`src/rtl/uart_rx_ctrl.sv`:
```
// Frame-sequencing FSM for the UART receiver: walks START/DATA/PARITY/STOP
// against the external edge/bit counter and strobes the samplers and checkers.
module uart_rx_ctrl #(
    parameter int DATA_W = 8
) (
    input  logic       clk,
    input  logic       rst,
    input  logic       rx_in,
    input  logic       par_en,
    input  logic [5:0] prescale,
    input  logic [4:0] edge_cnt,
    input  logic [3:0] bit_cnt,
    input  logic       strt_glitch,
    input  logic       par_err,
    input  logic       stp_err,
    output logic       edge_cnt_en,
    output logic       cnt_clr,
    output logic       dat_samp_en,
    output logic       deser_en,
    output logic       strt_chk_en,
    output logic       par_chk_en,
    output logic       stp_chk_en,
    output logic       data_valid,
    output logic       frame_err
);

    typedef enum logic [2:0] {
        IDLE   = 3'd0,
        START  = 3'd1,
        DATA   = 3'd2,
        PARITY = 3'd3,
        STOP   = 3'd4
    } state_t;

    state_t state, state_nxt;

    logic [5:0] mid, samp_lo, samp_hi, chk, last, edge6;
    logic       at_samp, at_chk, bit_end, last_data_bit;
    logic       en_c, clr_c, samp_c, deser_c, strt_c, par_c, stp_c;
    logic       dv_nxt, fe_nxt;

    assign mid           = prescale >> 1;
    assign samp_lo       = mid - 6'd1;
    assign samp_hi       = mid + 6'd1;
    assign chk           = mid + 6'd2;
    assign last          = prescale - 6'd1;
    assign edge6         = {1'b0, edge_cnt};
    assign at_samp       = (edge6 == samp_lo) || (edge6 == mid) || (edge6 == samp_hi);
    assign at_chk        = (edge6 == chk);
    assign bit_end       = en_c && (edge6 == last);
    assign last_data_bit = (bit_cnt == 4'(DATA_W));

    always_ff @(posedge clk or negedge rst) begin
        if (!rst) begin
            state      <= IDLE;
            data_valid <= 1'b0;
            frame_err  <= 1'b0;
        end else begin
            state      <= state_nxt;
            data_valid <= dv_nxt;
            frame_err  <= fe_nxt;
        end
    end

    always_comb begin
        state_nxt = state;
        en_c      = 1'b0;
        clr_c     = 1'b0;
        samp_c    = 1'b0;
        deser_c   = 1'b0;
        strt_c    = 1'b0;
        par_c     = 1'b0;
        stp_c     = 1'b0;
        dv_nxt    = 1'b0;
        fe_nxt    = 1'b0;
        case (state)
            IDLE: begin
                // Counters sit cleared while idle; the detect cycle itself is edge 0.
                clr_c = rx_in;
                en_c  = ~rx_in;
                if (!rx_in)
                    state_nxt = START;
            end
            START: begin
                en_c   = 1'b1;
                samp_c = at_samp;
                strt_c = at_chk;
                if (bit_end)
                    state_nxt = strt_glitch ? IDLE : DATA;
            end
            DATA: begin
                en_c    = 1'b1;
                samp_c  = at_samp;
                deser_c = at_chk;
                if (bit_end && last_data_bit)
                    state_nxt = par_en ? PARITY : STOP;
            end
            PARITY: begin
                en_c   = 1'b1;
                samp_c = at_samp;
                par_c  = at_chk;
                if (bit_end) begin
                    state_nxt = par_err ? IDLE : STOP;
                    fe_nxt    = par_err;
                end
            end
            STOP: begin
                en_c   = 1'b1;
                samp_c = at_samp;
                stp_c  = at_chk;
                if (bit_end) begin
                    state_nxt = IDLE;
                    dv_nxt    = ~stp_err;
                    fe_nxt    = stp_err;
                end
            end
            default: state_nxt = IDLE;
        endcase
    end

    // Combinational strobes are gated by reset so nothing moves while rst is low.
    assign edge_cnt_en = rst & en_c;
    assign cnt_clr     = rst & clr_c;
    assign dat_samp_en = rst & samp_c;
    assign deser_en    = rst & deser_c;
    assign strt_chk_en = rst & strt_c;
    assign par_chk_en  = rst & par_c;
    assign stp_chk_en  = rst & stp_c;

endmodule

```
`config.mk`:
```
export PLATFORM = asap7
export DESIGN_NAME = uart_rx_ctrl
export DESIGN_NICKNAME = d
export VERILOG_FILES = /design/src/rtl/uart_rx_ctrl.sv
export SDC_FILE = /design/constraint.sdc
export NUM_CORES = 1
export LEC_CHECK = 0
export ABC_AREA = 1
export BUFFER_PORTS_ARGS = -buffer_cell BUFx2_ASAP7_75t_R
export CORE_UTILIZATION = 59
export CORNER = WC
export DETAILED_ROUTE_END_ITERATION = 6
export PLACE_DENSITY = 0.87
export SLEW_MARGIN = 20
export SYNTH_ARGS = -nofsm -noshare
export SYNTH_HDL_FRONTEND = slang
export SYNTH_SLANG_ARGS = --single-unit
```
`constraint.sdc`:
```
# times in ps, capacitances in fF
create_clock -name clk -period 730 [get_ports clk]
set_clock_uncertainty 20 [all_clocks]
set_input_delay 109.5 -clock clk [delete_from_list [all_inputs] [get_ports clk]]
set_output_delay 109.5 -clock clk [all_outputs]
set_load 1 [all_outputs]
```
==> run summary, run 1 <==
placer congestion estimate - 0.514
Crit. End Element - primary output
cell count after placement - 219
VDD IR max - 0.00201 V
Static Leak - 184 nW
Cell Pwr Density - 3070 mW/mm^2
IO Port Bufs - 30
I/O Pins - 31
synthesized area - 16.4 um^2
final-layout fill cell count - 150
final setup violating endpoints - 0
Initial Util - 61.0%
Slew Viols, Final - 0
Cell variety after synth - 27
first-pass GRT wire length - 546 um
M4 Usage GRT - 1.95%
crit path time final - 577 ps
RSZ-0062 raised after global routing - no
Final ANT Viol Nets - 0
Clock Path Buffers - 2
die area - 52.9 um^2
vias in the first global route - 1367
root buffer cell - BUFx2
synth warn - 1
Crit path arrival time - 447 ps
Post-Route WL - 321 um
status - complete, no violations
fin cells - 223
clock sink count - 5
CP max-delay cell - AND3x1
Area growth, synth to finish - 18.1%
crit-path cells - BUFx2, INVx1, NAND2x1, NAND2x1, INVx1, AO21x1, AND3x1, AND4x1, BUFx2
Largest stage delay, worst path - 50 ps
Iteration-0 DRC Markers - 37
largest net degree at the start of global routing - 11
Clock H-tree levels - 1
Setup Fix Bufs, Post-CTS - 0
min-delay worst type - in2async
post-CTS sizing - 0
Yosys reg bits - 5
CORE AREA - 26.9 um^2
DP Wirelength - 279 um
Worst-Margin Slew - 88.6 ps
Post-Syn Instances - 152
routed wire length per instance - 1.44 um
CTS tree - done
syn avg cell area - 0.108 um^2
Hold Violations, Final - 0
Startpoint Class - input port
Cell Rows - 19
fin nets - 208
GR M2 Demand/Resource - 16.6%
DR DRC count - 0
multi-input logic area - 12.4 um^2
Period Utilization, post-route - 79.0%
total negative slack - 0 ps
grt M3 use - 16.8%
Slew Limit Headroom - 72.3%
Register Area - 1.90 um^2
DR vias - 1376
antenna fix cells - 0
total clock buffers created by CTS - 3
Crit path required time - 601 ps
Fmax - 1.73 GHz
CTS Hold Bufs - 0
critical path fanouts, max - 9
Vias per Instance - 6.17
Die X-Extent - 7.27 um
total track usage - 7.91%
Pre-antenna DRT Iters - 2
busiest grt layer - M3
crit path kind - in2out
share of cells above drive strength 1 - 30.8%
Clock transition at path regs - 20 ps
maxcap violations - 0
later-pin clock latency in the skew report - 52 ps
sequential cell area fraction in the yosys report - 11.6%
total grt overflow - 0
height of the die - 7.27 um
-- cell usage after synthesis (all sizes together) --
cell | instances | area share, %
AOI21 | 9 | 6.4
AOI221 | 1 | 1.2
DFFASRHQN | 5 | 12
OR4 | 1 | 0.62
OA21 | 4 | 2.5
INV | 30 | 8.0
AND4 | 3 | 1.9
BUF | 5 | 4.8
AND3 | 9 | 4.8
OA211 | 1 | 0.71
NOR2 | 11 | 6.6
OR3 | 1 | 0.53
AO21 | 8 | 4.3
NOR3 | 3 | 2.9
XNOR2 | 5 | 4.9
TIEHI | 1 | 0.27
AO32 | 3 | 2.1
AND2 | 7 | 3.7
OAI21 | 12 | 8.5
NAND2 | 20 | 11
XOR2 | 3 | 2.9
AOI22 | 1 | 0.89
NAND3 | 9 | 8.8
-- logic make-up (layout without fill, tap and decap cells) --
kind of cell	Yosys count	after routing	synth area share (%)
xor+xnor	8	8	7.82
simple gates	64	64	40.9
other cells	1	5	0.267
flops	5	5	11.6
buf+inv	35	64	12.8
compound gates	39	39	26.7
-- state kept, by name (all words and copies together) (netlist names) --
register,cells
state,3
frame_err,1
data_valid,1
-- report_power, final --
group          internal (mW)  leakage [nW]  switching [mW]  total [mW]
clock                0.00427          3.77         0.00274     0.00702
combinational         0.0171           171          0.0258      0.0431
sequential           0.00714          9.88         0.00228     0.00943
-- per-layer routing --
layer	wire, um	vias up	part of all wire, %
M1	-	559	-
M2	111	715	35
M3	162	79	50
M4	29	23	9.0
M5	17	0	5.3
M6	0	0	0
M7	0	-	0
-- cells in the final DEF (no fill, tap or decap), types with 4 or more instances in the layout --
master       netlist  final
DFFASRHQNx1        5      5
AO21x1             8      8
TIEHIx1            1      5
OAI21x1           12     12
AND2x2             7      7
INVx1             30     30
OA21x2             4      4
AND3x1             9      9
AOI21x1            9      9
XNOR2x2            5      5
NOR2x1             9      9
NAND2x1           19     19
BUFx2              0     34
NAND3x1            9      9
-- area by class of cell --
type                    count  area share [%]
clock buffers               4            1.50
inverters                  30            6.77
multi-input cells         111            63.8
flip-flops and latches      5            9.78
well taps                  38            5.72
tie cells                   5            1.13
repair buffers             30            11.3
-- stage by stage --
stage                     setup slack (ps)  cell area, um^2  power [mW]  utilization [%]  hold slack (ps)
final                                  153             19.4      0.0595             72.1             35.4
after global routing                   136             19.4      0.0620             72.1             34.1
after CTS                              155             19.4      0.0593             72.1             36.1
after detailed placement               157             19.1      0.0522             71.0             93.6
after global placement                 167             19.1      0.0513             71.0             94.3
after floorplan                        236             16.6      0.0462                -             61.3
-- final timing paths --
kind / depth (start not counted) / from / end / slack (ps)
max in group asynchronous: 1 / rst / state[2] / 636
hold / removal: 1 / rst / state[0] / 35
min in group clk: 3 / par_err / frame_err / 97
setup / recovery: 9 / prescale[3] / stp_chk_en / 153
hold reg to reg: 3 / state[0] / state[0] / 112
setup reg to reg: 6 / state[0] / data_valid / 324
-- critical path, delay by kind of cell --
family          cells  cell delay [ps]
compound gates      1               30
buf+inv             4              146
simple gates        4              159
(Power assumes the default switching activity.)
==> run 2, diff against run 1 <==
--- a/config.mk
+++ b/config.mk
@@ -7,10 +7,10 @@
 export LEC_CHECK = 0
 export ABC_AREA = 1
 export BUFFER_PORTS_ARGS = -buffer_cell BUFx2_ASAP7_75t_R
-export CORE_UTILIZATION = 59
+export CORE_UTILIZATION = 49
 export CORNER = WC
 export DETAILED_ROUTE_END_ITERATION = 6
-export PLACE_DENSITY = 0.87
+export PLACE_DENSITY = 0.78
 export SLEW_MARGIN = 20
 export SYNTH_ARGS = -nofsm -noshare
 export SYNTH_HDL_FRONTEND = slang
==> constraint.sdc (replaced) <==
# times in ps, capacitances in fF
create_clock -name clk -period 460 [get_ports clk]
set_clock_uncertainty 20 [all_clocks]
set_input_delay 69 -clock clk [delete_from_list [all_inputs] [get_ports clk]]
set_output_delay 69 -clock clk [all_outputs]
set_load 1 [all_outputs]
==> run 2 against run 1 <==
Net effect:
- final cell count rose by 7.2%
- via count decreased by 0.22%
- sequential power rose by 45%
- hold slack got worse by 17 ps
- die area is 15% higher
- wire length decreased by 0.93%
- non-clock buffer count is 12 higher
- worst setup slack got worse by 140 ps
- cell area up 6.2%
- first-iteration DRC count fell by 68%
- count of clock-buffer cells in the layout unchanged
- clock power rose by 54%
- critical endpoint is now edge_cnt_en
- largest power group unchanged
==> run summary, run 2 (synthesis results as in run 1) <==
status - complete, no violations
DP Wirelength - 287 um (+3.1%)
Clock Path Buffers - 2 (unchanged)
Area growth, synth to finish - 25.5%
Iteration-0 DRC Markers - 12 (-68%)
largest net degree at the start of global routing - 11 (unchanged)
total negative slack - 0 ps (unchanged)
sequential share of power - 14.0% (-1.8 points)
Crit. Startpoint - state[0]
RSZ-0062 raised after global routing - no
clock power share - 11.0% (-0.8 points)
Startpoint Class - register
Slew Limit Headroom - 73.3% (+0.96 points)
total track usage - 6.99% (-0.92 points)
share of cells above drive strength 1 - 35.5% (+4.7 points)
Internal Dissipation - 0.0486 mW (+71%)
Net Sw Frac - 50.1% (-1.7 points)
I/O Pins - 31 (unchanged)
Reg-to-Reg Start - state[1]
CTS tree - done
Regs by FF count - state (3), data_valid (1), frame_err (1)
sw power - 0.0491 mW (+59%)
final-layout fill cell count - 186 (+24%)
Largest Register - state
crit path time final - 447 ps
critical path fanouts, max - 5 (-4)
wire length on M3 - 161 um (-0.62%)
height of the die - 7.79 um (+7.1%)
Worst-Margin Slew - 85.5 ps (-3.07 ps)
routed wire length per instance - 1.33 um (-7.6%)
Die X-Extent - 7.79 um (+7.1%)
multi-input logic area - 12.4 um^2 (+0.59%)
Cell Pwr Density - 4760 mW/mm^2 (+55%)
M4 wire length - 23 um (-21%)
Place WS - 9.87 ps (-147 ps)
Post-Route WL - 318 um (-0.93%)
first-pass GRT wire length - 550 um (+0.73%)
VDD IR max - 0.00317 V (+58%)
flop2flop setup slack - 46 ps (-278 ps)
crit path kind - reg2out
final setup margin - 12.8 ps (-140 ps)
CORE AREA - 32.5 um^2 (+21%)
DR DRC count - 0 (unchanged)
Crit. End Element - primary output
later-pin clock latency in the skew report - 52 ps (about the same)
root buffer cell - BUFx2
Gate power share - 74.9% (+2.5 points)
DR vias - 1373 (-0.22%)
final setup violating endpoints - 0 (unchanged)
Clock transition at path regs - 19 ps (about the same)
Register Area - 1.90 um^2 (unchanged)
die area - 60.6 um^2 (+15%)
CP endpoint - edge_cnt_en
Power Total - 0.0979 mW (+64%)
M2 Wirelength - 108 um (-2.7%)
most common cell after layout, fill and taps aside - BUFx2
Crit path arrival time - 358 ps (-89 ps)
Crit path required time - 371 ps (-230 ps)
Vias per Instance - 5.74 (-6.9%)
antenna fix cells - 0 (unchanged)
min-delay worst type - in2async
Hold Violations, Final - 0 (unchanged)
Initial Util - 50.5% (-11 points)
vias in the first global route - 1418 (+3.7%)
clock sink count - 5 (unchanged)
Final ANT Viol Nets - 0 (unchanged)
Fmax - 2.24 GHz
Reg2Reg Depth - 7 (+1)
max reg flops - 3 (unchanged)
fin nets - 220 (+5.8%)
Static Leak - 202 nW (+9.4%)
Slew Viols, Final - 0 (unchanged)
Pre-antenna DRT Iters - 2 (unchanged)
reg-to-reg endpoint - state[0]
IO Port Bufs - 30 (unchanged)
total grt overflow - 0 (unchanged)
maxcap violations - 0 (unchanged)
commonest cells after routing, fill and taps aside - BUFx2, INVx1, NAND2x1
Clock H-tree levels - 1 (unchanged)
total clock buffers created by CTS - 3 (unchanged)
final core occ - 63.4% (-8.7 points)
Period Utilization, post-route - 97.2%
placer congestion estimate - 0.545 (+6.2%)
Cell Rows - 21 (+2)
[run 2: changes by cell type in the layout (fill, tap and decap cells not counted), sizes merged]
| cell | previous run | this run |
|---|---|---|
| BUF | 34 | 46 |
[run 2: through the flow]
step	hold slack, ps	cells	cell area [um^2]
2_1_floorplan	20.8	156	16.6
3_3_place_gp	53.5	232	20.0
3_5_place_dp	53.8	232	20.0
4_1_cts	17.5	238	20.4
5_1_grt	16.6	239	20.6
6_report	18.6	239	20.6
[run 2: area by class of cell]
cell class / count / area share, %
inverter: 30 / 6.37
clock buffer: 4 / 1.42
tie: 5 / 1.06
sequential: 5 / 9.21
timing repair buffer: 42 / 15.6
multi-input combinational: 111 / 60.4
tap: 42 / 5.95
[run 2: how the worst min path moves through the flow]
stage          start         end
4_1_cts          rst    state[2]
3_5_place_dp     rst    state[1]
3_3_place_gp     rst    state[2]
6_report         rst    state[2]
5_1_grt          rst    state[2]
2_1_floorplan    rst  data_valid
[run 2: critical path: stages (launching register included)]
cell	delay [ps]
DFFASRHQNx1	97
AND2x4	45
XOR2x2	49
INVx1	25
OA21x2	41
NOR2x1	17
BUFx2	32
[run 2: what timing repair did]
item,in CTS,in global routing
setup buffers,1,1
pin swaps,0,1
gates resized for setup,0,2
endpoints found under the hold margin,5,0
endpoints found under the setup margin,1,3
hold buffers,1,0
[run 2: metal layers]
metal / track usage (%) / share of wire, % / vias up
M4: 0.770 / 7.2 / 22
M3: 15.6 / 51 / 71
M5: 3.85 / 7.5 / 0
M1: - / - / 583
M6: 0 / 0 / 0
M7: 0 / 0 / -
M2: 13.7 / 34 / 697
[run 2: power by group through the flow]
stage,Clock [mW],Sequential [mW],Combinational (mW)
2_1_floorplan,0,0.0143,0.0589
3_3_place_gp,0,0.0140,0.0698
3_5_place_dp,0,0.0140,0.0709
4_1_cts,0.0110,0.0135,0.0722
5_1_grt,0.0116,0.0139,0.0769
6_report,0.0108,0.0137,0.0734
